**src/rtl/execute_stage_buffer.sv**
```systemverilog
`default_nettype none
// ============================================================================
// Module   : execute_stage_buffer
// Brief    : EX->MEM circular buffer with register forwarding and redirect pulse
// Revision : 1.0 - initial release
// ============================================================================
module execute_stage_buffer #(
    parameter int DATA_WIDTH     = 64,
    parameter int DEPTH          = 2,
    parameter int REG_ADDR_WIDTH = 5,
    parameter int REG_DATA_WIDTH = 32,
    parameter int PC_WIDTH       = 32
) (
    input  logic                        clk,
    input  logic                        rst,
    input  logic                        in_valid,
    output logic                        in_ready,
    input  logic [DATA_WIDTH-1:0]       in_payload,
    input  logic                        in_rd_wen,
    input  logic [REG_ADDR_WIDTH-1:0]   in_rd_addr,
    input  logic [REG_DATA_WIDTH-1:0]   in_rd_data,
    input  logic                        in_br_taken,
    input  logic [PC_WIDTH-1:0]         in_br_target,
    output logic                        out_valid,
    input  logic                        out_ready,
    output logic [DATA_WIDTH-1:0]       out_payload,
    input  logic                        flush,
    input  logic [REG_ADDR_WIDTH-1:0]   fwd_rs1_addr,
    input  logic [REG_ADDR_WIDTH-1:0]   fwd_rs2_addr,
    output logic                        fwd_rs1_hit,
    output logic                        fwd_rs2_hit,
    output logic [REG_DATA_WIDTH-1:0]   fwd_rs1_data,
    output logic [REG_DATA_WIDTH-1:0]   fwd_rs2_data,
    output logic                        irreg_pc_valid,
    output logic [PC_WIDTH-1:0]         irreg_pc,
    output logic [$clog2(DEPTH+1)-1:0]  occupancy
);

    localparam int PTR_W = $clog2(DEPTH);
    localparam int CNT_W = $clog2(DEPTH+1);
    localparam logic [PTR_W-1:0] LAST_PTR = PTR_W'(DEPTH-1);
    localparam logic [CNT_W-1:0] FULL_CNT = CNT_W'(DEPTH);
    localparam logic [PTR_W:0]   SLOT_LIM = (PTR_W+1)'(DEPTH);

    logic [DATA_WIDTH-1:0]     r_payload [DEPTH];
    logic [REG_ADDR_WIDTH-1:0] r_rd_addr [DEPTH];
    logic [REG_DATA_WIDTH-1:0] r_rd_data [DEPTH];
    logic [DEPTH-1:0]          r_rd_wen;
    logic [PTR_W-1:0]          r_head;
    logic [PTR_W-1:0]          r_tail;
    logic [CNT_W-1:0]          r_count;
    logic                      r_irq_valid;
    logic [PC_WIDTH-1:0]       r_irq_pc;

    logic                      w_push;
    logic                      w_pop;
    logic [REG_DATA_WIDTH:0]   w_rs1_res;
    logic [REG_DATA_WIDTH:0]   w_rs2_res;

    assign in_ready       = (r_count != FULL_CNT);
    assign out_valid      = (r_count != '0);
    assign out_payload    = r_payload[r_head];
    assign occupancy      = r_count;
    assign irreg_pc_valid = r_irq_valid;
    assign irreg_pc       = r_irq_pc;

    assign w_push = in_valid & in_ready & ~flush;
    assign w_pop  = out_valid & out_ready & ~flush;

    always_ff @(posedge clk or negedge rst) begin
        if (!rst) begin
            r_head      <= '0;
            r_tail      <= '0;
            r_count     <= '0;
            r_rd_wen    <= '0;
            r_irq_valid <= 1'b0;
            r_irq_pc    <= '0;
            for (int i = 0; i < DEPTH; i++) begin
                r_payload[i] <= '0;
                r_rd_addr[i] <= '0;
                r_rd_data[i] <= '0;
            end
        end else begin
            r_irq_valid <= w_push & in_br_taken;
            if (w_push & in_br_taken) begin
                r_irq_pc <= in_br_target;
            end
            if (flush) begin
                r_head  <= '0;
                r_tail  <= '0;
                r_count <= '0;
            end else begin
                if (w_push) begin
                    r_payload[r_tail] <= in_payload;
                    r_rd_wen[r_tail]  <= in_rd_wen;
                    r_rd_addr[r_tail] <= in_rd_addr;
                    r_rd_data[r_tail] <= in_rd_data;
                    r_tail <= (r_tail == LAST_PTR) ? '0 : r_tail + 1'b1;
                end
                if (w_pop) begin
                    r_head <= (r_head == LAST_PTR) ? '0 : r_head + 1'b1;
                end
                case ({w_push, w_pop})
                    2'b10:   r_count <= r_count + 1'b1;
                    2'b01:   r_count <= r_count - 1'b1;
                    default: r_count <= r_count;
                endcase
            end
        end
    end

    // Walk oldest to youngest so the last match (youngest) wins; slot wraps for non-pow2 depth.
    function automatic logic [REG_DATA_WIDTH:0] fwd_lookup(input logic [REG_ADDR_WIDTH-1:0] query);
        logic [REG_DATA_WIDTH:0] res;
        logic [PTR_W:0]          slot;
        res = '0;
        for (int i = 0; i < DEPTH; i++) begin
            slot = {1'b0, r_head} + (PTR_W+1)'(i);
            if (slot >= SLOT_LIM) begin
                slot = slot - SLOT_LIM;
            end
            if ((CNT_W'(i) < r_count) && r_rd_wen[slot[PTR_W-1:0]] &&
                (r_rd_addr[slot[PTR_W-1:0]] == query) && (query != '0)) begin
                res = {1'b1, r_rd_data[slot[PTR_W-1:0]]};
            end
        end
        return res;
    endfunction

    assign w_rs1_res    = fwd_lookup(fwd_rs1_addr);
    assign w_rs2_res    = fwd_lookup(fwd_rs2_addr);
    assign fwd_rs1_hit  = w_rs1_res[REG_DATA_WIDTH];
    assign fwd_rs1_data = w_rs1_res[REG_DATA_WIDTH-1:0];
    assign fwd_rs2_hit  = w_rs2_res[REG_DATA_WIDTH];
    assign fwd_rs2_data = w_rs2_res[REG_DATA_WIDTH-1:0];

endmodule
`default_nettype wire

```
**config.mk**
```make
export PLATFORM = ihp-sg13g2
export DESIGN_NAME = execute_stage_buffer
export DESIGN_NICKNAME = d
export VERILOG_FILES = /design/src/rtl/execute_stage_buffer.sv
export SDC_FILE = /design/constraint.sdc
export NUM_CORES = 1
export LEC_CHECK = 0
export BUFFER_PORTS_ARGS = -buffer_cell sg13g2_buf_4
export CAP_MARGIN = 25
export CORE_ASPECT_RATIO = 0.7
export CORE_MARGIN = 22
export CORE_UTILIZATION = 35
export DETAILED_ROUTE_END_ITERATION = 8
export GPL_TIMING_DRIVEN = 0
export HOLD_SLACK_MARGIN = 0.05
export PLACE_DENSITY_LB_ADDON = 0.3
export SYNTH_ARGS = -nofsm -noshare
export SYNTH_HDL_FRONTEND = slang
export SYNTH_SLANG_ARGS = --single-unit
```
**constraint.sdc**
```tcl
create_clock -name clk -period 2.35 [get_ports clk]
set_input_delay 0.47 -clock clk [delete_from_list [all_inputs] [get_ports clk]]
set_output_delay 0.47 -clock clk [all_outputs]
set_load 0.05 [all_outputs]
```
[Yosys cells after proc, flatten, opt, wreduce, memory -nomap -nowiden]
Cells that the tools add are included.
Operators by class
  mux-type cells: 45
  reductions and logical operators: 19
  equal/unequal tests: 7
  bitwise logic cells: 10
  magnitude comparators: 13
  add/subtract/negate cells: 7
Operator list (number)
  2-to-1 mux 64 bit: 4
  2-to-1 mux 32 bit: 7
  2-to-1 mux 33 bit: 4
  bitwise mux 128 bit: 1
  bitwise mux 64 bit: 1
  demux 64 bit (select 1 bit): 1
  2-to-1 mux 5 bit: 7
  demux 32 bit (select 1 bit): 1
  == test 5 bit: 4
  2-to-1 mux 1 bit: 13
  logical AND 1 bit: 12
  bitwise mux 10 bit: 1
  greater-or-equal comparator 2 bit (second input constant): 5
  nonzero test 5 bit: 2
  NOT 1 -> 2 bit: 4
  less-than comparator 1 x 2 -> 1 bit (second input constant): 3
  nonzero test 2 bit: 3
  bitwise AND 1 bit: 5
  demux 5 bit (select 1 bit): 1
  less-than comparator 1 x 2 -> 1 bit (first input constant): 2
  one-hot mux 2 bit (2 select lines): 1
  nonzero test 3 bit: 1
  adder 1 bit (second input constant): 2
  adder 1 x 1 -> 2 bit (second input constant): 1
  other kinds (14): 15
Storage, ports and cells
  register bits after elaboration: 241
  input bits: 150

[Depth between registers and ports, before layout]
Gate-level depths: netlist of the first run.
  word-level depth: 11
  mapped depth: 11
  depth with buffers taken out: 7

[Worst setup path before layout of the first run]
No wires, ideal clock.
  path type: register to output
  from: register r_count[1] (netlist: occupancy[1])
  to: output fwd_rs1_data[0]
  path buffers: 2
  cell stages (with the launch flop): 10
  required time: 1.880 ns
  path slack: 0.338 ns
  arrival: 1.542 ns
  cells stage by stage: dfrbpq_1 -> or2_1 -> and2_1 -> nand3_1 -> nor2_1 -> nand3_1 -> o21ai_1 -> buf_4 -> buf_8 -> a21o_1
On the way
  cells in the longest elaborated chain, start to end: 6
  elaborated cells on any way between the ends: 10
RTL lines
  from (decl): line 51  | logic [CNT_W-1:0] r_count;
  from (signal assigned): line 104  | 2'b10: r_count <= r_count + 1'b1;
  from (signal assigned): line 105  | 2'b01: r_count <= r_count - 1'b1;
  from (signal assigned): line 106  | default: r_count <= r_count;
  less-than comparator 1 x 2 -> 1 bit: line 122  | if ((CNT_W'(i) < r_count) && r_rd_wen[slot[PTR_W-1:0]] &&
  logical AND 1 bit (2 in series): line 122
  logical AND 1 bit: line 123  | (r_rd_addr[slot[PTR_W-1:0]] == query) && (query != '0)) begin
  2-to-1 mux 33 bit: line 122
  2-to-1 mux 33 bit *: line 122
  to (decl): line 32  | output logic [REG_DATA_WIDTH-1:0] fwd_rs1_data,
Every way passes the cells marked *; elsewhere a longest branch is shown, timed or not.

[Worst setup path in the final report of the first run]
  from: register r_head
  to: output fwd_rs2_data[4]
On the way
  cells in the longest elaborated chain, start to end: 11
  elaborated cells on any way between the ends: 35
RTL lines
  from (decl): line 49  | logic [PTR_W-1:0] r_head;
  from (signal assigned): line 101  | r_head <= (r_head == LAST_PTR) ? '0 : r_head + 1'b1;
  adder 1 x 1 -> 2 bit, or another cell as far along: line 118  | slot = {1'b0, r_head} + (PTR_W+1)'(i);
  greater-or-equal comparator 2 bit, or another cell as far along: line 119  | if (slot >= SLOT_LIM) begin
  2-to-1 mux 1 bit or NOT 1 -> 2 bit (tied branches): line 119, 123, 124
  NOT 1 -> 2 bit (implied by the code) or 2-to-1 mux 5 bit (tied branches): line 123, 124
  2-to-1 mux 5 bit (implied by the code) (2 in series): line 123
  2-to-1 mux 5 bit (implied by the code) or == test 5 bit (tied branches): line 123
  == test 5 bit or logical AND 1 bit (tied branches): line 123, 122
  logical AND 1 bit, on equally long branches: line 122, 123
  logical AND 1 bit or 2-to-1 mux 33 bit (tied branches): line 123, 122
  2-to-1 mux 33 bit *: line 122
  to (decl): line 33  | output logic [REG_DATA_WIDTH-1:0] fwd_rs2_data,
Every way passes the cells marked *; elsewhere a longest branch is shown, timed or not. The select of a mux whose other input is x is not followed.

==> results.toml, run 1 <==
[status]
status = "complete, but fails checks"
violations = "negative setup slack"

[timing]
worstMarginPinSlew_ns = 0.3188
slew_viol_final = 0
fin_crit_sh = 1.057
clock_skew_ns = 0.006746
finalSetupTns_ns = -5.614
fmax_ghz = 0.4027
whs_ns = 0.3135
min_period_ns = 2.483
setup_ws_ns = -0.1332
slew_headroom = 0.8729
rsz0062_at_grt = "true"
drv_fanout = 0
setup_viol = 64
final-hold-violation-count = 0

[clocking]
clk_latency_ns = 0.26
clockBufferDepth = 3
cts_max_level = 3
tritoncts = "done"
clock_sinks = 241
clk_pin_slew_ns = 0.02
cts_hold_buf = 0
clockRootBuffer = "buf_16"
numCtsBuffers = 40

[yosys]
postSynthCellCount = 809
syn-num-nets = 959
synth_largest_area_cell = "dfrbpq_1"
netlist-cell-type-count = 25
synth_top_area_share = 0.5698
avgSynthCellArea_um2 = 25.61
yosysSeqAreaShare = 0.5698
synthTopCellsByArea = "dfrbpq_1, mux2_1, a21o_1"
synth_area_um2 = 20720
synth-seq-cells = 241
ys_warn_count = 1

[floorplanning]
nWellTaps = 0
initial_core_util = 0.3562
die_w_um = 334.8
coreArea_um2 = 58180
ios = 317
rows = 53
dieArea_um2 = 82890
die_h_um = 247.6

[finish]
layout_commonest_cell = "mux2_1"
nNetsFinal = 1437
final_util = 0.5010
most-common-layout-cells = "mux2_1, buf_4, dfrbpq_1, buf_1, buf_8"
antenna_cells = 0
n_fill_cell = 3079
drive_gt1_frac = 0.3618
syn_to_final_growth_pct = 40.67

[job]
cap_violations = 0

[routing]
finalWirelength_um = 51250
drtPass1Iterations = 4
vias = 7761
ant_nets = 0
drt_iter0_drc = 283
routedWlPerCell_um = 39.79
drt-vias-per-instance = 6.026
drc = 0

[place]
dp_hpwl_um = 40930
place.gp.congestion = 0.5398
port-buffer-count = 315
post-place-ws_ns = -0.5948

[worst_setup_path]
cp_num_buf_inv = 7
crit_top_cell = "buf_8"
cp_slowest_cell = "dfrbpq_2"
worstPathRequired_ns = 1.88
critPathKind = "flip-flop to output pin"
max_stage_delay_ns = 0.19
critPathLaunch = "r_head$_DFFE_PN0P_"
worst-path-max-fanout = 8
crit_arrival_ns = 2.01
critPathCaptureType = "output pin"
rr_startpoint = "occupancy[1]$_DFFE_PN0P_"
critPathLaunchType = "flip-flop"
crit_chain = "buf_8 > mux2_1 > buf_2 > xor2_1 > nor4_2 > nand4_1 > buf_4 > mux2_1 > buf_8 > buf_16 > buf_16 > nor2b_2 > a21o_1 > buf_8"
crit_family = "buffers and inverters"

[pwr]
leakagePower_nw = 2129
p_per_area_nw_per_um2 = 489.2
power_w = 0.01426
peakVddDrop_mv = 19.02

[grt]
antenna_found_initial = 0
grt_overflow = 0
grt_pass1_vias = 9002
grt_pass1_wl_um = 73420
grt_usage = 0.07912
grt_max_degree = 9

[worst_hold_path]
min_from = "r_payload[84]$_DFFE_PN0P_"
min_path_type = "flip-flop to flip-flop"
per-layer routing:
metal   global-route usage  vias up  wire length [µm]
Metal1                   -     4022                 -
Metal4                   0        0               318
Metal3              0.1375       46             24070
Metal2              0.1833     3693             26860
Metal5                   0        -                 0
cell usage after synthesis:
library cell	n
nor3_1	2
nand4_1	4
dfrbpq_1	241
or3_1	2
xnor2_1	12
nor2b_2	60
a21o_1	65
nand2_1	10
o21ai_1	5
nand3_1	5
nor2b_1	5
inv_1	3
a21oi_1	3
or2_1	1
and2_1	3
buf_8	9
nor4_2	2
buf_16	7
xor2_1	10
nor2_1	5
nand2b_1	3
buf_4	2
buf_1	34
mux2_1	314
nor4_1	2
what timing repair did:
item	in CTS	in global routing
resized for setup	90	24
cloned	0	0
endpoints found under the setup margin	116	65
pin swaps	18	4
setup buffers	26	9
layout make-up:
class / count / area (µm²) / share of cell area
Sequential cell: 241 / 11810 / 0.4051
Clock inverter: 1 / 5.443 / 0.0001868
Buffer: 51 / 782.0 / 0.02683
Multi-Input combinational cell: 513 / 8092 / 0.2776
Timing Repair Buffer: 437 / 6537 / 0.2243
Inverter: 3 / 16.33 / 0.0005603
Clock buffer: 42 / 1905 / 0.06536
power breakdown:
| part | total, W | internal (W) | switching, W |
|---|---|---|---|
| clock network | 0.00389 | 0.00260 | 0.00129 |
| registers | 0.00736 | 0.00695 | 0.000412 |
| logic | 0.00300 | 0.00164 | 0.00136 |
worst paths after layout:
| check | to | slack, ns | depth (start not counted) |
|---|---|---|---|
| worst max-delay path | fwd_rs2_data[4] | -0.13 | 14 |
| worst min-delay path | r_payload[84]$_DFFE_PN0P_ | 0.31 | 1 |
| worst max register to register | r_rd_data[55]$_DFFE_PN0P_ | 0.32 | 8 |
| worst min register to register | r_payload[84]$_DFFE_PN0P_ | 0.31 | 1 |
| max in group asynchronous | r_payload[124]$_DFFE_PN0P_ | 0.94 | 5 |
| min in group asynchronous | r_payload[92]$_DFFE_PN0P_ | 0.66 | 2 |
registers in the layout, indices dropped and copies added (netlist names):
signal,flops
irreg_pc,32
irreg_pc_valid,1
occupancy,2
r_head,1
r_payload,128
r_rd_addr,10
r_rd_data,64
r_rd_wen,2
r_tail,1
kinds of logic (layout without fill, tap and decap cells):
logic type	after synthesis	after routing	synth area share
multiplexers	314	314	0.2750
flip-flops	241	241	0.5698
XOR/XNOR	22	22	0.01541
AO/OA/AOI/OAI	73	73	0.04335
buffers and inverters	55	534	0.03967
AND/OR/NAND/NOR	104	104	0.05683
per-stage QoR:
step / cells / cell area, µm²
3_3_place_gp: 1124 / 25290
5_1_grt: 1288 / 29150
2_1_floorplan: 809 / 20720
3_5_place_dp: 1211 / 25920
6_report: 1288 / 29150
4_1_cts: 1279 / 28850
worst reg2reg max path: cells and delay by family, from the launching register on:
| family | cells | stage delay, ns |
|---|---|---|
| buf+inv | 4 | 0.99 |
| mux | 1 | 0.22 |
| flops | 1 | 0.26 |
| simple gates | 3 | 0.44 |
(Power assumes the default switching activity.)
==> run 2, diff against run 1 <==
--- a/config.mk
+++ b/config.mk
@@ -5,7 +5,7 @@
 export SDC_FILE = /design/constraint.sdc
 export NUM_CORES = 1
 export LEC_CHECK = 0
-export BUFFER_PORTS_ARGS = -buffer_cell sg13g2_buf_4
+export BUFFER_PORTS_ARGS = -buffer_cell sg13g2_buf_2
 export CAP_MARGIN = 25
 export CORE_ASPECT_RATIO = 0.7
 export CORE_MARGIN = 22
==> run 2 against run 1 <==
Net effect:
- the flow still finishes with violations (negative setup slack)
- setup slack better by 0.017 ns
- first-iteration DRC count is 6.4% lower
- cell count is 0.62% lower
- largest cell class unchanged
- critical endpoint is now fwd_rs1_data[5]
- final area down 4.3%
- power fell by 1.8%
- die area stayed put
- via count increased by 1.4%
==> results.toml, run 2 (same netlist as run 1, synthesis figures left out) <==
[worst_setup_path]
rr_endpoint = "r_rd_data[56]$_DFFE_PN0P_"
rr_startpoint = "occupancy[1]$_DFFE_PN0P_"
rr_worst_depth = 8
critPathKind = "flip-flop to output pin"
critPathCaptureType = "output pin"
worstPathRequired_ns = 1.88
worst-path-max-fanout = 8
critPathLaunchType = "flip-flop"
crit_arrival_ns = 2.00
timing.reg2reg.setup_slack_ns = 0.31

[clocking]
tritoncts = "done"
cts_max_level = 3
clockBufferDepth = 3
numCtsBuffers = 40
clk_pin_slew_ns = 0.02
clk_latency_ns = 0.26
clockRootBuffer = "buf_16"
clock_sinks = 241

[job]
cap_violations = 0

[worst_hold_path]
min_from = "r_payload[114]$_DFFE_PN0P_"
worstHoldEndpoint = "r_payload[114]$_DFFE_PN0P_"
min_path_type = "flip-flop to flip-flop"
hold_path_depth = 1

[timing]
min_period_ns = 2.466
clock_skew_ns = 0.005030
setup_viol = 63
finalSetupTns_ns = -4.424
setup_ws_ns = -0.1160
drv_fanout = 0
worstMarginPinSlew_ns = 0.3367
final-hold-violation-count = 0
fmax_ghz = 0.4055
fin_crit_sh = 1.049
slew_headroom = 0.8657
rsz0062_at_grt = "true"
slew_viol_final = 0

[finish]
largest_register = "r_payload"
syn_to_final_growth_pct = 34.64
largest_reg_flops = 128
nNetsFinal = 1429
layout_commonest_cell = "mux2_1"
antenna_cells = 0
drive_gt1_frac = 0.3727
most-common-layout-cells = "mux2_1, buf_2, dfrbpq_1, buf_1, buf_8"
n_fill_cell = 3148

[routing]
routedWlPerCell_um = 40.32
drtPass1Iterations = 4
drc = 0
finalWirelength_um = 51610
vias = 7868
drt_iter0_drc = 265
drt-vias-per-instance = 6.147
ant_nets = 0

[status]
status = "complete, but fails checks"
violations = "negative setup slack"

[place]
dp_hpwl_um = 40830
place.gp.congestion = 0.5369
post-place-ws_ns = -0.6646
port-buffer-count = 315

[pwr]
p_per_area_nw_per_um2 = 502.0
peakVddDrop_mv = 9.085
power_w = 0.01401
leakagePower_nw = 2179

[grt]
antenna_found_initial = 0
grt_pass1_vias = 8999
grt_usage = 0.07978
grt_pass1_wl_um = 74040
grt_max_degree = 9
grt_overflow = 0

[floorplanning]
rows = 53
coreArea_um2 = 58180
nWellTaps = 0
ios = 317
dieArea_um2 = 82890
die_w_um = 334.8
initial_core_util = 0.3562
die_h_um = 247.6
[run 2: critical path: stages (launching register included)]
cell	delay, ns
dfrbpq_2	0.20
buf_8	0.09
mux2_1	0.19
xor2_1	0.13
nor4_2	0.17
nand4_1	0.13
buf_4	0.12
o21ai_1	0.13
buf_4	0.16
buf_8	0.09
buf_16	0.08
a21o_1	0.14
buf_8	0.11
[run 2: stage by stage]
step / hold WS (ns) / area [µm²] / util / instances
floorplan: 0.2987 / 20720 / - / 809
CTS: 0.3170 / 27580 / 0.4740 / 1283
detailed placement: 0.3095 / 24220 / 0.4162 / 1212
finish: 0.3126 / 27900 / 0.4795 / 1280
global route: 0.3217 / 27900 / 0.4795 / 1280
global placement: 0.3079 / 23580 / 0.4053 / 1124
[run 2: worst max path at each step]
stage,slack (ns),from,endpoint
floorplan,0.34,occupancy[1]$_DFFE_PN0P_,fwd_rs1_data[0]
global placement,-1.53,rst,r_rd_data[54]$_DFFE_PN0P_
detailed placement,-0.66,r_head$_DFFE_PN0P_,fwd_rs1_data[5]
CTS,-0.12,r_head$_DFFE_PN0P_,fwd_rs1_data[5]
global route,-0.26,r_head$_DFFE_PN0P_,fwd_rs1_data[5]
finish,-0.12,r_head$_DFFE_PN0P_,fwd_rs1_data[5]
[run 2: timing repair]
item / 4_1_cts / 5_1_grt
cloned: 0 / 0
setup buffers: 30 / 5
hold buffers: 0 / 0
pin swaps: 31 / 6
gates resized for setup: 181 / 30
endpoints found under the setup margin: 126 / 68
[run 2: final cells by class]
class	instances	area [µm²]	area share
Sequential cell	241	11810	0.4233
Multi-Input combinational cell	513	8103	0.2905
Buffer	51	760.2	0.02725
Clock inverter	1	5.443	0.0001951
Clock buffer	42	1905	0.06829
Timing Repair Buffer	429	5300	0.1900
Inverter	3	16.33	0.0005853
[run 2: per-layer routing]
metal / routed length (µm) / vias up / GRT usage
Metal1: - / 4008 / -
Metal2: 27510 / 3799 / 0.1877
Metal3: 23770 / 59 / 0.1364
Metal4: 324 / 2 / 0
Metal5: 10 / - / 0
[run 2: report_power, final]
part           internal [W]  total (W)  switching (W)
sequential          0.00695    0.00736       0.000410
clock               0.00260    0.00388        0.00128
combinational       0.00141    0.00277        0.00136
total                0.0110     0.0140        0.00304
==> run 3, diff against run 2 <==
--- a/config.mk
+++ b/config.mk
@@ -13,7 +13,7 @@
 export DETAILED_ROUTE_END_ITERATION = 8
 export GPL_TIMING_DRIVEN = 0
 export HOLD_SLACK_MARGIN = 0.05
-export PLACE_DENSITY_LB_ADDON = 0.3
+export PLACE_DENSITY_LB_ADDON = 0.2
 export SYNTH_ARGS = -nofsm -noshare
 export SYNTH_HDL_FRONTEND = slang
 export SYNTH_SLANG_ARGS = --single-unit
==> run 3 against run 2 <==
Net effect:
- the flow still finishes with violations (negative setup slack)
- clock power about the same
- largest power group unchanged
- clock-buffer cell count unchanged
- flip-flop and latch count unchanged
- first-iteration DRC count down 13%
- sequential power about the same
- critical path depth up 2
- combinational power about the same
- clock skew up 0.0013 ns
- setup slack better by 0.016 ns
- routed wire length down 1.3%
- cell count up 0.63%
- via count down 1.1%
==> results.toml, run 3 (same netlist as run 1, synthesis figures left out) <==
[status]
status = "complete, but fails checks"
violations = "negative setup slack"

[timing]
setup_viol = 61
drv_fanout = 0
slew_viol_final = 0
fmax_ghz = 0.4082
clock_skew_ns = 0.006344
final-hold-violation-count = 0
rsz0062_at_grt = "true"
worstMarginPinSlew_ns = 0.3769
setup_ws_ns = -0.09988
min_period_ns = 2.450
fin_crit_sh = 1.043
slew_headroom = 0.8497

[floorplanning]
die_w_um = 334.8
ios = 317
rows = 53
coreArea_um2 = 58180
initial_core_util = 0.3562
dieArea_um2 = 82890
nWellTaps = 0
die_h_um = 247.6

[pwr]
power_w = 0.01400
p_per_area_nw_per_um2 = 500.3
leakagePower_nw = 2166
peakVddDrop_mv = 5.202

[finish]
n_fill_cell = 3186
multi_input_area_um2 = 8094
layout_commonest_cell = "mux2_1"
nNetsFinal = 1437
largest_reg_flops = 128
most-common-layout-cells = "mux2_1, buf_2, dfrbpq_1, buf_1, buf_8"
syn_to_final_growth_pct = 35.05
register_area_um2 = 11810
largest_register = "r_payload"
antenna_cells = 0
finalInstanceArea_um2 = 27980
drive_gt1_frac = 0.3688

[place]
dp_hpwl_um = 40060
port-buffer-count = 315
place_area_um2 = 24230
place.gp.congestion = 0.5407

[routing]
drt_iter0_drc = 231
wl_metal4_um = 359
routedWlPerCell_um = 39.54
metal3_length_um = 23750
vias = 7782
drc = 0
ant_nets = 0
finalWirelength_um = 50930
drt-vias-per-instance = 6.042
topRoutingLayerUsed = "Metal4"
wl_metal2_um = 26820
drtPass1Iterations = 5

[grt]
antenna_found_initial = 0
grt_pass1_vias = 8827
grt_overflow = 0
grt_max_degree = 9
grt_pass1_wl_um = 72170
grt_usage = 0.07848

[clocking]
clk_latency_ns = 0.26
numCtsBuffers = 40
clk_pin_slew_ns = 0.03
clock_sinks = 241
tritoncts = "done"
clockBufferDepth = 3
cts_max_level = 3
clockRootBuffer = "buf_16"

[job]
cap_violations = 0

[worst_setup_path]
critPathLaunchType = "flip-flop"
cp_num_buf_inv = 7
cp_slowest_cell = "dfrbpq_2"
critPathKind = "flip-flop to output pin"
crit_family = "buffers and inverters"
worst-path-max-fanout = 8
critPathCaptureType = "output pin"
rr_startpoint = "occupancy[1]$_DFFE_PN0P_"
critPathLaunch = "r_head$_DFFE_PN0P_"
crit_top_cell = "buf_8"
crit_chain = "buf_8 > mux2_1 > buf_1 > xor2_1 > nor4_2 > nand4_1 > buf_4 > mux2_1 > buf_8 > buf_16 > buf_16 > nor2b_2 > a21o_1 > buf_8"
crit_arrival_ns = 1.98
worstPathRequired_ns = 1.88
max_stage_delay_ns = 0.20
timing.reg2reg.setup_slack_ns = 0.33

[worst_hold_path]
min_from = "r_payload[113]$_DFFE_PN0P_"
min_path_type = "flip-flop to flip-flop"
==> run 3: area by class of cell <==
cell class	instances	area share
flip-flops and latches	241	0.4220
multi-input cells	513	0.2892
repair buffers	437	0.1920
clock buffers	42	0.06808
plain buffers	51	0.02795
inverters	3	0.0005835
clock inverters	1	0.0001945
==> run 3: metal layers <==
metal	global-route usage	up-vias
Metal5	0	-
Metal4	0	0
Metal3	0.1347	42
Metal2	0.1839	3710
Metal1	-	4030
==> run 3: stage by stage <==
| step | setup slack [ns] | instances | hold WS (ns) | TNS (ns) | util |
|---|---|---|---|---|---|
| after floorplan | 0.3385 | 809 | 0.2987 | 0 | - |
| after global placement | -1.483 | 1124 | 0.3077 | -327.57 | 0.4053 |
| after detailed placement | -0.6420 | 1214 | 0.3095 | -34.24 | 0.4165 |
| after CTS | -0.1532 | 1277 | 0.3169 | -6.996 | 0.4702 |
| after global routing | -0.2545 | 1288 | 0.3220 | -13.63 | 0.4810 |
| final | -0.09988 | 1288 | 0.3138 | -3.970 | 0.4810 |
==> run 3: final timing paths <==
kind                                         endpoint  cells after the start
min reg2reg                r_payload[113]$_DFFE_PN0P_                      1
max in group asynchronous   r_rd_data[22]$_DFFE_PN0P_                      6
max reg2reg                 r_rd_data[49]$_DFFE_PN0P_                      8
max                                  fwd_rs2_data[28]                     14
min                        r_payload[113]$_DFFE_PN0P_                      1
min in group asynchronous    r_rd_data[7]$_DFFE_PN0P_                      3
==> run 3: power breakdown <==
part           switching [W]  internal (W)
Combinational        0.00134       0.00142
Clock                0.00129       0.00260
Sequential          0.000399       0.00695
Total                0.00303        0.0110
==> run 3: what timing repair did <==
item                       CTS  global route
setup buffers               21            16
pin swaps                   21            12
gates resized for setup    153            49
setup endpoints to repair  116           102
gates cloned                 0             0
hold buffers                 0             0
